===== src/rtl/clock_pkg.sv =====
// Shared types, state encoding and BCD helpers for the multi-alarm clock.
package clock_pkg;

  typedef logic [3:0] bcd_digit_t;

  typedef struct packed {
    bcd_digit_t hh_shi;
    bcd_digit_t hh_ge;
    bcd_digit_t mm_shi;
    bcd_digit_t mm_ge;
    bcd_digit_t ss_shi;
    bcd_digit_t ss_ge;
  } hhmmss_t;

  typedef struct packed {
    bcd_digit_t hh_shi;
    bcd_digit_t hh_ge;
    bcd_digit_t mm_shi;
    bcd_digit_t mm_ge;
  } hhmm_t;

  typedef enum logic [1:0] {
    ST_IDLE   = 2'd0,
    ST_RING   = 2'd1,
    ST_SNOOZE = 2'd2
  } alarm_state_t;

  localparam logic [7:0] BCD_59 = 8'h59;
  localparam logic [7:0] BCD_23 = 8'h23;

  // BCD ordering matches numeric ordering once both digits are valid.
  function automatic logic bcd_pair_ok(input logic [7:0] pair, input logic [7:0] max_val);
    logic ok;
    ok = (pair[7:4] <= 4'd9) && (pair[3:0] <= 4'd9) && (pair <= max_val);
    return ok;
  endfunction

  // Returns {pm, hh12} for a valid 24h BCD hour.
  function automatic logic [8:0] hours_12h(input logic [7:0] hh24);
    logic [4:0] bin;
    logic [4:0] rem;
    logic [8:0] res;
    bin = (5'(hh24[7:4]) * 5'd10) + 5'(hh24[3:0]);
    rem = 5'd0;
    if (bin == 5'd0) begin
      res = {1'b0, 8'h12};
    end else if (bin < 5'd12) begin
      res = {1'b0, hh24};
    end else if (bin == 5'd12) begin
      res = {1'b1, 8'h12};
    end else begin
      rem = bin - 5'd12;
      if (rem >= 5'd10) begin
        res = {1'b1, 4'd1, 4'(rem - 5'd10)};
      end else begin
        res = {1'b1, 4'd0, 4'(rem)};
      end
    end
    return res;
  endfunction

endpackage


===== src/rtl/bcd_mod_cnt.sv =====
// Two-digit BCD counter that wraps to 00 after MAX_VAL; load has priority over inc.
module bcd_mod_cnt
  import clock_pkg::*;
#(
  parameter logic [7:0] MAX_VAL = BCD_59
) (
  input  logic       clk,
  input  logic       rst_n,
  input  logic       inc,
  input  logic       load,
  input  logic [7:0] load_val,
  output logic [7:0] q,
  output logic [7:0] nxt,
  output logic       carry
);

  logic [7:0] cnt_q;
  logic [7:0] cnt_d;

  // Next-count and wrap carry
  always_comb begin
    cnt_d = cnt_q;
    carry = 1'b0;
    if (load) begin
      cnt_d = load_val;
    end else if (inc) begin
      if (cnt_q == MAX_VAL) begin
        cnt_d = 8'h00;
        carry = 1'b1;
      end else if (cnt_q[3:0] == 4'd9) begin
        cnt_d = {cnt_q[7:4] + 4'd1, 4'd0};
      end else begin
        cnt_d = {cnt_q[7:4], cnt_q[3:0] + 4'd1};
      end
    end else begin
      cnt_d = cnt_q;
    end
  end

  // Count register
  always_ff @(posedge clk or negedge rst_n) begin
    if (!rst_n) begin
      cnt_q <= 8'h00;
    end else begin
      cnt_q <= cnt_d;
    end
  end

  assign q   = cnt_q;
  assign nxt = cnt_d;

endmodule


===== src/rtl/multi_alarm_clock.sv =====
// 24h BCD real-time clock with N alarm slots, a ring/snooze/idle alarm FSM
// and a 12h/24h display formatter.
module multi_alarm_clock
  import clock_pkg::*;
#(
  parameter int  CLK_DIV    = 50_000_000,
  parameter int  N_ALARMS   = 4,
  parameter int  RING_SECS  = 60,
  parameter int  SNOOZE_MIN = 5,
  localparam int IW         = (N_ALARMS > 1) ? $clog2(N_ALARMS) : 1
) (
  input  logic          clk,
  input  logic          rst_n,
  input  logic          set_time_valid,
  input  logic [23:0]   set_time_bcd,
  input  logic          alarm_wr,
  input  logic [IW-1:0] alarm_idx,
  input  logic [15:0]   alarm_hhmm,
  input  logic          alarm_en,
  input  logic          snooze,
  input  logic          dismiss,
  input  logic          mode_12h,
  output logic [23:0]   time_bcd,
  output logic [23:0]   disp_bcd,
  output logic          pm,
  output logic          sec_tick,
  output logic          ring,
  output logic [IW-1:0] ring_idx,
  output logic          set_err
);

  localparam int PW          = (CLK_DIV > 2) ? $clog2(CLK_DIV) : 1;
  localparam int SNOOZE_SECS = SNOOZE_MIN * 60;
  localparam int CNT_MAX     = (RING_SECS > SNOOZE_SECS) ? RING_SECS : SNOOZE_SECS;
  localparam int CW          = $clog2(CNT_MAX + 1);
  localparam logic [PW-1:0] PRE_LAST = PW'(CLK_DIV - 1);

  logic [PW-1:0]       pre_q, pre_d;
  logic                sec_tick_q, sec_tick_d;
  logic                set_err_q, set_err_d;
  alarm_state_t        state_q, state_d;
  logic [CW-1:0]       cnt_q, cnt_d;
  logic [IW-1:0]       ring_idx_q, ring_idx_d;
  logic                ring_q, ring_d;
  hhmm_t               slot_hhmm_q [N_ALARMS];
  hhmm_t               slot_hhmm_d [N_ALARMS];
  logic [N_ALARMS-1:0] slot_en_q, slot_en_d;

  hhmmss_t    set_s;
  hhmm_t      wr_s;
  logic       tick_s, set_ok_s, load_time_s, adv_s;
  logic       idx_ok_s, wr_ok_s, wr_bad_s, disarm_s;
  logic       new_minute_s, match_s;
  logic [IW-1:0] match_idx_s;
  logic [7:0] sec_q_s, min_q_s, hour_q_s;
  logic [7:0] sec_nxt_s, min_nxt_s, hour_nxt_s;
  logic       sec_carry_s, min_carry_s, day_wrap_unused_s;
  logic [8:0] h12_s;

  assign set_s = hhmmss_t'(set_time_bcd);
  assign wr_s  = hhmm_t'(alarm_hhmm);

  assign tick_s      = (pre_q == PRE_LAST);
  assign set_ok_s    = bcd_pair_ok({set_s.hh_shi, set_s.hh_ge}, BCD_23)
                    && bcd_pair_ok({set_s.mm_shi, set_s.mm_ge}, BCD_59)
                    && bcd_pair_ok({set_s.ss_shi, set_s.ss_ge}, BCD_59);
  assign load_time_s = set_time_valid && set_ok_s;
  // A legal set consumes a coincident tick.
  assign adv_s       = tick_s && !load_time_s;

  if (N_ALARMS == (1 << IW)) begin : g_idx_full
    assign idx_ok_s = 1'b1;
  end else begin : g_idx_part
    assign idx_ok_s = (alarm_idx < IW'(N_ALARMS));
  end

  assign wr_ok_s  = alarm_wr && idx_ok_s
                 && bcd_pair_ok({wr_s.hh_shi, wr_s.hh_ge}, BCD_23)
                 && bcd_pair_ok({wr_s.mm_shi, wr_s.mm_ge}, BCD_59);
  assign wr_bad_s = alarm_wr && !wr_ok_s;
  assign disarm_s = wr_ok_s && !alarm_en && (alarm_idx == ring_idx_q);

  bcd_mod_cnt #(.MAX_VAL(BCD_59)) u_sec (
    .clk      (clk),
    .rst_n    (rst_n),
    .inc      (adv_s),
    .load     (load_time_s),
    .load_val ({set_s.ss_shi, set_s.ss_ge}),
    .q        (sec_q_s),
    .nxt      (sec_nxt_s),
    .carry    (sec_carry_s)
  );

  bcd_mod_cnt #(.MAX_VAL(BCD_59)) u_min (
    .clk      (clk),
    .rst_n    (rst_n),
    .inc      (sec_carry_s),
    .load     (load_time_s),
    .load_val ({set_s.mm_shi, set_s.mm_ge}),
    .q        (min_q_s),
    .nxt      (min_nxt_s),
    .carry    (min_carry_s)
  );

  bcd_mod_cnt #(.MAX_VAL(BCD_23)) u_hour (
    .clk      (clk),
    .rst_n    (rst_n),
    .inc      (min_carry_s),
    .load     (load_time_s),
    .load_val ({set_s.hh_shi, set_s.hh_ge}),
    .q        (hour_q_s),
    .nxt      (hour_nxt_s),
    .carry    (day_wrap_unused_s)
  );

  // Prescaler and registered pulse outputs
  always_comb begin
    pre_d = pre_q;
    if (load_time_s || tick_s) begin
      pre_d = {PW{1'b0}};
    end else begin
      pre_d = pre_q + PW'(1);
    end
    sec_tick_d = (pre_d == PRE_LAST);
    set_err_d  = (set_time_valid && !set_ok_s) || wr_bad_s;
  end

  // Alarm slot writes
  always_comb begin
    slot_en_d = slot_en_q;
    for (int i = 0; i < N_ALARMS; i++) begin
      if (wr_ok_s && (alarm_idx == IW'(i))) begin
        slot_hhmm_d[i] = wr_s;
        slot_en_d[i]   = alarm_en;
      end else begin
        slot_hhmm_d[i] = slot_hhmm_q[i];
      end
    end
  end

  // Match against the time about to be entered; descending scan leaves the lowest index.
  always_comb begin
    new_minute_s = adv_s && (sec_nxt_s == 8'h00);
    match_s      = 1'b0;
    match_idx_s  = {IW{1'b0}};
    for (int i = N_ALARMS - 1; i >= 0; i--) begin
      if (slot_en_q[i] && ({hour_nxt_s, min_nxt_s} == slot_hhmm_q[i])) begin
        match_s     = new_minute_s;
        match_idx_s = IW'(i);
      end else begin
        match_s     = match_s;
      end
    end
  end

  // Alarm FSM next state
  always_comb begin
    state_d    = state_q;
    cnt_d      = cnt_q;
    ring_idx_d = ring_idx_q;
    case (state_q)
      ST_IDLE: begin
        if (match_s) begin
          state_d    = ST_RING;
          ring_idx_d = match_idx_s;
          cnt_d      = CW'(RING_SECS);
        end else begin
          state_d    = ST_IDLE;
        end
      end
      ST_RING: begin
        if (dismiss || load_time_s || disarm_s) begin
          state_d = ST_IDLE;
        end else if (snooze) begin
          state_d = ST_SNOOZE;
          cnt_d   = CW'(SNOOZE_SECS);
        end else if (adv_s) begin
          if (cnt_q <= CW'(1)) begin
            state_d = ST_IDLE;
          end else begin
            cnt_d   = cnt_q - CW'(1);
          end
        end else begin
          state_d = ST_RING;
        end
      end
      ST_SNOOZE: begin
        if (dismiss || load_time_s || disarm_s) begin
          state_d = ST_IDLE;
        end else if (adv_s) begin
          if (cnt_q <= CW'(1)) begin
            state_d = ST_RING;
            cnt_d   = CW'(RING_SECS);
          end else begin
            cnt_d   = cnt_q - CW'(1);
          end
        end else begin
          state_d = ST_SNOOZE;
        end
      end
      default: begin
        state_d = ST_IDLE;
      end
    endcase
    ring_d = (state_d == ST_RING);
  end

  // Control and slot registers
  always_ff @(posedge clk or negedge rst_n) begin
    if (!rst_n) begin
      pre_q       <= {PW{1'b0}};
      sec_tick_q  <= 1'b0;
      set_err_q   <= 1'b0;
      state_q     <= ST_IDLE;
      cnt_q       <= {CW{1'b0}};
      ring_idx_q  <= {IW{1'b0}};
      ring_q      <= 1'b0;
      slot_hhmm_q <= '{default: hhmm_t'(16'h0000)};
      slot_en_q   <= {N_ALARMS{1'b0}};
    end else begin
      pre_q       <= pre_d;
      sec_tick_q  <= sec_tick_d;
      set_err_q   <= set_err_d;
      state_q     <= state_d;
      cnt_q       <= cnt_d;
      ring_idx_q  <= ring_idx_d;
      ring_q      <= ring_d;
      slot_hhmm_q <= slot_hhmm_d;
      slot_en_q   <= slot_en_d;
    end
  end

  assign h12_s    = hours_12h(hour_q_s);
  assign time_bcd = {hour_q_s, min_q_s, sec_q_s};
  assign disp_bcd = mode_12h ? {h12_s[7:0], min_q_s, sec_q_s} : time_bcd;
  assign pm       = mode_12h && h12_s[8];
  assign sec_tick = sec_tick_q;
  assign set_err  = set_err_q;
  assign ring     = ring_q;
  assign ring_idx = ring_idx_q;

endmodule


===== config.mk =====
export PLATFORM = ihp-sg13g2
export DESIGN_NAME = multi_alarm_clock
export DESIGN_NICKNAME = d
export VERILOG_FILES = /design/src/rtl/clock_pkg.sv /design/src/rtl/bcd_mod_cnt.sv /design/src/rtl/multi_alarm_clock.sv
export SDC_FILE = /design/constraint.sdc
export NUM_CORES = 1
export LEC_CHECK = 0
export BUFFER_PORTS_ARGS = -buffer_cell sg13g2_buf_1
export CAP_MARGIN = 20
export CORE_MARGIN = 17
export CORE_UTILIZATION = 50
export DETAILED_ROUTE_END_ITERATION = 8
export HOLD_SLACK_MARGIN = 0.06
export PLACE_DENSITY = 0.7
export SLEW_MARGIN = 20
export SYNTH_ARGS = -nofsm -noshare
export SYNTH_HDL_FRONTEND = slang
export SYNTH_SLANG_ARGS = --single-unit

===== constraint.sdc =====
create_clock -name clk -period 5.6 [get_ports clk]
set_input_delay 1.12 -clock clk [delete_from_list [all_inputs] [get_ports clk]]
set_output_delay 1.12 -clock clk [all_outputs]
set_load 0.01 [all_outputs]

==> results of run 1 <==
-- layout make-up --
type | count | area, µm² | area share
inverter | 55 | 299 | 0.0149
clock inverter | 5 | 27.2 | 0.00135
timing repair buffer | 192 | 1390 | 0.0693
multi-input combinational | 947 | 10400 | 0.516
clock buffer | 49 | 1500 | 0.0748
sequential | 133 | 6520 | 0.324
-- power groups by stage --
stage	clock (W)	sequential (W)	combinational [W]
after floorplan	0	0.00141	0.000259
after global placement	0	0.00144	0.000339
after detailed placement	0	0.00145	0.000341
after CTS	0.00122	0.00144	0.000344
after global routing	0.00127	0.00145	0.000382
final	0.00122	0.00144	0.000351
-- metal layers --
metal | up-vias | global-route usage | wire (µm)
Metal1 | 4756 | - | -
Metal2 | 4652 | 0.289 | 21600
Metal4 | 46 | 0.0176 | 5050
Metal3 | 644 | 0.204 | 21800
Metal5 | - | 0.000814 | 397
-- final timing paths --
kind | from | endpoint | slack [ns]
worst min register to register | slot_hhmm_q[46] | slot_hhmm_q[46] | 0.29
worst min-delay path | slot_hhmm_q[46] | slot_hhmm_q[46] | 0.29
max in group asynchronous | rst_n | slot_hhmm_q[27] | 3.48
worst max register to register | pre_q[17] | cnt_q[2] | 1.95
worst max-delay path | set_time_bcd[22] | cnt_q[0] | 1.77
min in group asynchronous | rst_n | cnt_q[2] | 1.06
-- cells by family after synthesis --
kind of cell	Yosys count	share of synthesized area
buf+inv	198	0.0831
mux	70	0.0690
flops	133	0.354
simple gates	553	0.286
xor+xnor	108	0.0851
compound gates	216	0.123
-- cells in the final DEF, fill, tap and decap left out, types with 5 or more instances in the layout --
| master | synthesis | layout |
|---|---|---|
| a22oi_1 | 33 | 33 |
| nand3_1 | 36 | 36 |
| xor2_1 | 42 | 42 |
| nand2b_1 | 32 | 32 |
| nor4_1 | 41 | 41 |
| o21ai_1 | 77 | 77 |
| nor2b_1 | 31 | 31 |
| a21oi_1 | 52 | 52 |
| dfrbpq_1 | 133 | 133 |
| buf_16 | 0 | 16 |
| nor3_1 | 54 | 54 |
| or4_1 | 9 | 9 |
| nor2b_2 | 5 | 5 |
| inv_1 | 55 | 60 |
| or3_1 | 5 | 5 |
| xnor2_1 | 66 | 66 |
| buf_8 | 3 | 33 |
| nand4_1 | 41 | 41 |
| mux2_1 | 70 | 70 |
| nand2_1 | 92 | 92 |
| or2_1 | 12 | 12 |
| and3_1 | 8 | 8 |
| and2_1 | 35 | 35 |
| buf_1 | 91 | 192 |
| and4_1 | 22 | 22 |
| nor4_2 | 9 | 9 |
| a221oi_1 | 31 | 31 |
| nor2_1 | 100 | 100 |
| nor3_2 | 7 | 7 |
| a21o_1 | 23 | 23 |
| nand3b_1 | 9 | 9 |
-- stage by stage --
step           hold slack [ns]  cell area (µm²)  setup slack [ns]
3_3_place_gp             0.278            18600              1.59
2_1_floorplan            0.265            18400              2.44
3_5_place_dp             0.285            18600              1.49
4_1_cts                  0.289            20100              1.88
6_report                 0.289            20100              1.77
5_1_grt                  0.299            20100              1.62
-- state kept, by name (all words and copies together), names as in the netlist --
| name | flops |
|---|---|
| cnt_q | 9 |
| pre_q | 26 |
| ring_idx | 2 |
| sec_tick | 1 |
| set_err | 1 |
| slot_en_q | 4 |
| slot_hhmm_q | 64 |
| state_q | 2 |
| u_hour.q | 8 |
| u_min.q | 8 |
| u_sec.q | 8 |
==> run metrics, run 1 <==
status finished with violations; failing checks fanout limit; number of max-cap violations 0; Chip Width approximately 230 µm; slew margin rel. 0.618; Mapped Nets ~1,300; most frequent cell on the critical path buf_1; power per cell area around 150 nW/µm²; vias per cell between 7 and 8; RSZ-0062 raised after global routing false; worst skew pair latency around 0.38 ns; post-synthesis instance total about 1,300; Comb power frac 0.117; Util after Layout 0.556; Num Clock Sinks between 100 and 150; CTS Root Buffer Type buf_8; delay-heaviest family, CP simple AND/OR/NAND/NOR gates; share of cells above drive strength 1 0.0543; Port Buf Inserts approximately 100; synth top area cells dfrbpq_1, mux2_1, xnor2_1; Total GRT Usage 0.125; CTS clk-pin slew, worst paths 0.02 ns; Post-Layout Cell Count 1,381; CP Data Required Time slightly below 6 ns; endpoints failing setup 0; Worst-Margin Slew 0.957 ns; global-route wire length before repair between 70,000 and 80,000 µm; Congestion Overflow GR 0; Critical Setup Path Class in -> reg; Seq cells post-synth about 130; # IOs 104; Max H-tree Level 5; synth unique cells 35; Static Leakage 1100 nW; crit path cell chain buf_1 -> nor4_1 -> and4_1 -> and3_1 -> buf_1 -> buf_1 -> buf_1 -> buf_1 -> nor4_2 -> nor3_1 -> a21oi_1 -> o21ai_1 -> o21ai_1 -> a22oi_1 -> a21o_1 -> mux2_1; Well Taps 0; max-fanout violation count 1; Row Count 50; routed via count slightly above 10,000; synthesized area per cell 14.4 µm²; Post-Route Setup TNS 0 ns; Commonest cells post-synth dfrbpq_1, nor2_1, nand2_1; master of the slowest instance on the critical path nor4_1; post-CTS setup buffer count 0; largest net degree at the start of global routing 17; Final Hold Viols 0; Layout Skew between 0.01 and 0.015 ns; chip height approximately 230 µm; post-CTS sizing 0; clock power share 0.405; CTS tree done; Switch Pwr ~0.00065 W; post-synth top area cell dfrbpq_1; Synthesis Warnings 1; hold depth 1; min Tclk post-route 3.83 ns; cts hold-fix bufs 0; Final Power 0.00301 W; Pins Over Slew Limit 0; CP arrival approximately 4 ns; top_reg_cell synth dfrbpq_1; # nets final about 1,400; R2R depth 13; most frequent cell after synthesis dfrbpq_1; die area roughly 50,000 µm²; type of origin of the critical path input port; Tcrit/Tclk final 0.683; Internal between 0.002 and 0.0025 W; Residual DRC 0; Placed Cells ~1,300; Post-DP HPWL 39,000 µm; post-synthesis sequential area ratio 0.354; Worst path depth 16; Routability Congestion roughly 0.64; Longest Clk Path Bufs 3; Crit Path Max Fanout 8; Fill cells a little over 2,000; Yosys top cell area share 0.354; Sw Share 0.216; Routed WL a little under 50,000 µm; Antenna Cells 0; initial core utilization 0.509; Iter 0 DRT Violations 1,046; core footprint ~36,000 µm²; CP endpoint kind flop; sequential power share 0.478; initial antenna violation count 0; number of buffers and inverters on the critical path 5; WL/cell ~35 µm; Num CTS Buffers 49; number of global-route vias before repair 9,864; Worst VDD drop ~3 mV; Area growth, synth to finish 9.20%; Routed Antenna Nets 0; Mapped Area 18,400 µm²; Max stage delay on crit path roughly 0.33 ns; fmax 261 MHz; drt pass-1 iters 8; Hold WC Path Type reg -> reg
(Power assumes the default switching activity.)
==> run 2: changes to the inputs <==
--- a/config.mk
+++ b/config.mk
@@ -11,7 +11,7 @@
 export CORE_UTILIZATION = 50
 export DETAILED_ROUTE_END_ITERATION = 8
 export HOLD_SLACK_MARGIN = 0.06
-export PLACE_DENSITY = 0.7
+export PLACE_DENSITY = 0.72
 export SLEW_MARGIN = 20
 export SYNTH_ARGS = -nofsm -noshare
 export SYNTH_HDL_FRONTEND = slang
==> constraint.sdc (replaced) <==
create_clock -name clk -period 3.5 [get_ports clk]
set_input_delay 0.7 -clock clk [delete_from_list [all_inputs] [get_ports clk]]
set_output_delay 0.7 -clock clk [all_outputs]
set_load 0.01 [all_outputs]
==> run metrics, run 2 (synthesis results as in run 1) <==
status finished with violations; failing checks fanout limit; CTS tree done; crit path cell chain nor2b_2 -> and4_1 -> nand4_1 -> buf_1 -> buf_1 -> nor3_2 -> a21oi_1 -> a21oi_1 -> nand4_1 -> o21ai_1 -> a22oi_1 -> a21o_1 -> a221oi_1; WL/cell around 35 µm; Tcrit/Tclk final 0.891; min Tclk post-route ~3.1 ns; Routed Antenna Nets 0; Post-DP HPWL ~40,000 µm; Chip Width ~230 µm; Pins Over Slew Limit 0; top flop regs slot_hhmm_q x64, pre_q x26, cnt_q x9; die area approximately 50,000 µm²; type of origin of the critical path flop; Num CTS Buffers 49; Num Clock Sinks ~130; post-CTS sizing 0; CP Data Required Time between 3 and 4 ns; Total GRT Usage 0.127; share of cells above drive strength 1 0.0633; Worst-Margin Slew 0.580 ns; Crit Path Max Fanout 8; # nets final between 1,000 and 1,500; worst hold slack ~0.29 ns; number of global-route vias before repair between 10,000 and 15,000; Port Buf Inserts between 100 and 150; commonest cells after routing, fill and taps aside buf_1, dfrbpq_1, nor2_1, nand2_1, o21ai_1; Post-Route Setup TNS 0 ns; master of the slowest instance on the critical path nor3_2; final instance area about 20,000 µm²; Max H-tree Level 5; Routed WL approximately 49,000 µm; Metal2 Routed Length between 20,000 and 25,000 µm; power per cell area between 200 and 250 nW/µm²; Final Hold Viols 0; Static Leakage roughly 1100 nW; vias per cell 7.33; global-route wire length before repair about 74,000 µm; largest net degree at the start of global routing 17; number of buffers and inverters on the critical path 2; post-CTS setup buffer count 0; worst skew pair latency between 0.3 and 0.4 ns; Hold WC Path Type reg -> reg; CTS Root Buffer Type buf_8; chip height 226 µm; Row Count 50; delay-heaviest family, CP simple AND/OR/NAND/NOR gates; initial antenna violation count 0; Max stage delay on crit path 0.32 ns; largest register by flop count slot_hhmm_q; Cell Area, Placed 18,800 µm²; slew margin rel. 0.769; Layout Skew about 0.010 ns; Area growth, synth to finish 10.3%; DR WL Metal4 5170 µm; endpoints failing setup 0; RSZ-0062 raised after global routing false; Worst VDD drop 7.42 mV; Longest Clk Path Bufs 3; drt pass-1 iters 5; max-fanout violation count 1; cts hold-fix bufs 0; Critical Setup Path Class reg -> reg; Final Power 0.00481 W; number of max-cap violations 0; Metal3 WL between 20,000 and 25,000 µm; CP arrival approximately 3.4 ns; Congestion Overflow GR 0; # IOs roughly 100; Well Taps 0; most common library cell in the layout ignoring fill and taps buf_1; CP endpoint kind flop; routed via count about 10,000; CTS clk-pin slew, worst paths about 0.030 ns; Routability Congestion about 0.62; core footprint about 36,000 µm²; Antenna Cells 0; max reg flops 64; Iter 0 DRT Violations ~1,100; initial core utilization 0.509; Residual DRC 0; fmax 321 MHz
[run 2: worst paths after layout]
path | slack (ns) | cells past startpoint | end | startpoint
max in group asynchronous | 2.10 | 4 | u_min.q[3] | rst_n
max | 0.38 | 13 | cnt_q[5] | pre_q[17]
min | 0.29 | 1 | slot_hhmm_q[14] | slot_hhmm_q[14]
max reg2reg | 0.38 | 13 | cnt_q[5] | pre_q[17]
min in group asynchronous | 0.61 | 1 | cnt_q[6] | rst_n
min reg2reg | 0.29 | 1 | slot_hhmm_q[14] | slot_hhmm_q[14]
[run 2: per-layer routing]
layer / global-route usage / share of wire / vias to the layer above
Metal5: 0.00326 / 0.013 / -
Metal4: 0.0196 / 0.10 / 87
Metal3: 0.201 / 0.44 / 653
Metal2: 0.295 / 0.44 / 4757
Metal1: - / - / 4802
[run 2: cell type report]
type,instances,area [µm²]
clock inverters,5,27.2
fillers,1999,15900
inverters,55,299
flip-flops and latches,133,6520
clock buffers,49,1500
multi-input cells,947,10400
repair buffers,216,1590
[run 2: power breakdown]
| group | internal, W | switching, W |
|---|---|---|
| Combinational | 0.000232 | 0.000334 |
| Clock | 0.00136 | 0.000584 |
| Sequential | 0.00219 | 0.000112 |
| Total | 0.00378 | 0.00103 |
[run 2: through the flow]
stage                     setup WS, ns   util  std cells
after global placement           0.331  0.519       1351
final                            0.382  0.561       1405
after floorplan                  0.763      -       1278
after detailed placement         0.290  0.519       1351
after CTS                        0.490  0.561       1405
after global routing             0.203  0.561       1405
==> run 3: changes to the inputs <==
--- a/config.mk
+++ b/config.mk
@@ -7,6 +7,7 @@
 export LEC_CHECK = 0
 export BUFFER_PORTS_ARGS = -buffer_cell sg13g2_buf_1
 export CAP_MARGIN = 20
+export CORE_ASPECT_RATIO = 0.9
 export CORE_MARGIN = 17
 export CORE_UTILIZATION = 50
 export DETAILED_ROUTE_END_ITERATION = 8
==> run metrics, run 3 (synthesis results as in run 1) <==
commonest cells after routing, fill and taps aside buf_1, dfrbpq_1, nor2_1, nand2_1, o21ai_1; Pins Over Slew Limit 0; fmax around 310 MHz; CP Data Required Time approximately 3.7 ns; Setup WS pre-CTS about 0.19 ns; post-CTS sizing 0; CTS Root Buffer Type buf_8; Area growth, synth to finish 10.3%; Routed Antenna Nets 0; Metal2 Routed Length ~21,000 µm; min setup slack post-route 0.299 ns; Hold WC Path Type reg -> reg; initial antenna violation count 0; post-CTS setup buffer count 0; Num CTS Buffers between 40 and 50; Layout Skew 0.0157 ns; Critical Setup Path Class reg -> reg; worst skew pair latency between 0.3 and 0.4 ns; number of global-route vias before repair 9,888; type of origin of the critical path flop; Worst VDD drop between 6 and 7 mV; core footprint ~36,000 µm²; power per cell area between 200 and 250 nW/µm²; largest net degree at the start of global routing 17; Residual DRC 0; initial core utilization 0.514; routed via count just over 10,000; largest register by flop count slot_hhmm_q; max reg flops 64; Longest Clk Path Bufs 3; max-fanout violation count 1; Port Buf Inserts between 100 and 150; die area 51,100 µm²; Well Taps 0; min Tclk post-route 3.20 ns; slew margin rel. 0.766; Antenna Cells 0; Post-DP HPWL roughly 39,000 µm; # IOs roughly 100; chip height 216 µm; cts hold-fix bufs 0; status finished with violations; Routed WL between 40,000 and 50,000 µm; Post-Route Setup TNS 0 ns; Crit Path Max Fanout 8; Chip Width between 200 and 250 µm; global-route wire length before repair about 73,000 µm; Iter 0 DRT Violations approximately 840; worst hold slack ~0.3 ns; endpoints failing setup 0; Row Count 47; Metal3 WL between 20,000 and 25,000 µm; Congestion Overflow GR 0; Tcrit/Tclk final 0.914; CTS tree done; Worst-Margin Slew 0.586 ns; CTS clk-pin slew, worst paths 0.03 ns; CP arrival 3.42 ns; failing checks fanout limit; share of cells above drive strength 1 0.0598; top flop regs slot_hhmm_q x64, pre_q x26, cnt_q x9; RSZ-0062 raised after global routing false; Num Clock Sinks ~130; drt pass-1 iters 5; Final Power 0.00483 W; Max H-tree Level 5; Final Hold Viols 0; CP endpoint kind flop; DR WL Metal4 about 4200 µm; Routability Congestion between 0.6 and 0.7; Static Leakage between 1000 and 1500 nW; vias per cell approximately 7.3; most common library cell in the layout ignoring fill and taps buf_1; WL/cell approximately 35 µm; # nets final 1,451; Total GRT Usage 0.123; number of max-cap violations 0
==> run 3: layout make-up <==
| cell class | count | area [µm²] |
|---|---|---|
| inverters | 55 | 299 |
| repair buffers | 215 | 1600 |
| flip-flops and latches | 133 | 6520 |
| fillers | 1965 | 15500 |
| multi-input cells | 947 | 10400 |
| clock buffers | 49 | 1500 |
| clock inverters | 5 | 27.2 |
==> run 3: per-stage QoR <==
stage               utilization  cell area (µm²)  std cells
floorplan                     -            18400       1278
global placement          0.524            18800       1350
detailed placement        0.524            18800       1350
CTS                       0.567            20300       1404
global route              0.567            20300       1404
finish                    0.567            20300       1404
==> run 3: routing by layer <==
layer	share of wire	track usage	vias to the layer above
Metal4	0.085	0.0104	48
Metal5	0.0097	0.00170	-
Metal3	0.47	0.214	607
Metal2	0.43	0.272	4751
Metal1	-	-	4811
==> run 3: final timing paths <==
check / slack, ns / endpoint / from / depth (start not counted)
worst max-delay path: 0.30 / cnt_q[2] / u_min.q[6] / 11
worst max register to register: 0.30 / cnt_q[2] / u_min.q[6] / 11
worst min-delay path: 0.29 / slot_hhmm_q[31] / slot_hhmm_q[31] / 1
min in group asynchronous: 0.69 / slot_hhmm_q[6] / rst_n / 1
worst min register to register: 0.29 / slot_hhmm_q[31] / slot_hhmm_q[31] / 1
max in group asynchronous: 1.98 / u_sec.q[7] / rst_n / 4
==> run 3: report_power, final <==
group	switching, W	internal (W)
sequential	0.000127	0.00219
combinational	0.000331	0.000232
clock	0.000590	0.00136
==> run 3: critical path: stages (launching register included) <==
cell and delay (ns):
dfrbpq_1 0.28, nand2b_1 0.28, nor4_2 0.39, and2_1 0.26, nand4_1 0.43, a21oi_1 0.33, nand3b_1 0.16, and4_1 0.16
and4_1 0.24, a221oi_1 0.10, a21o_1 0.25, a221oi_1 0.18
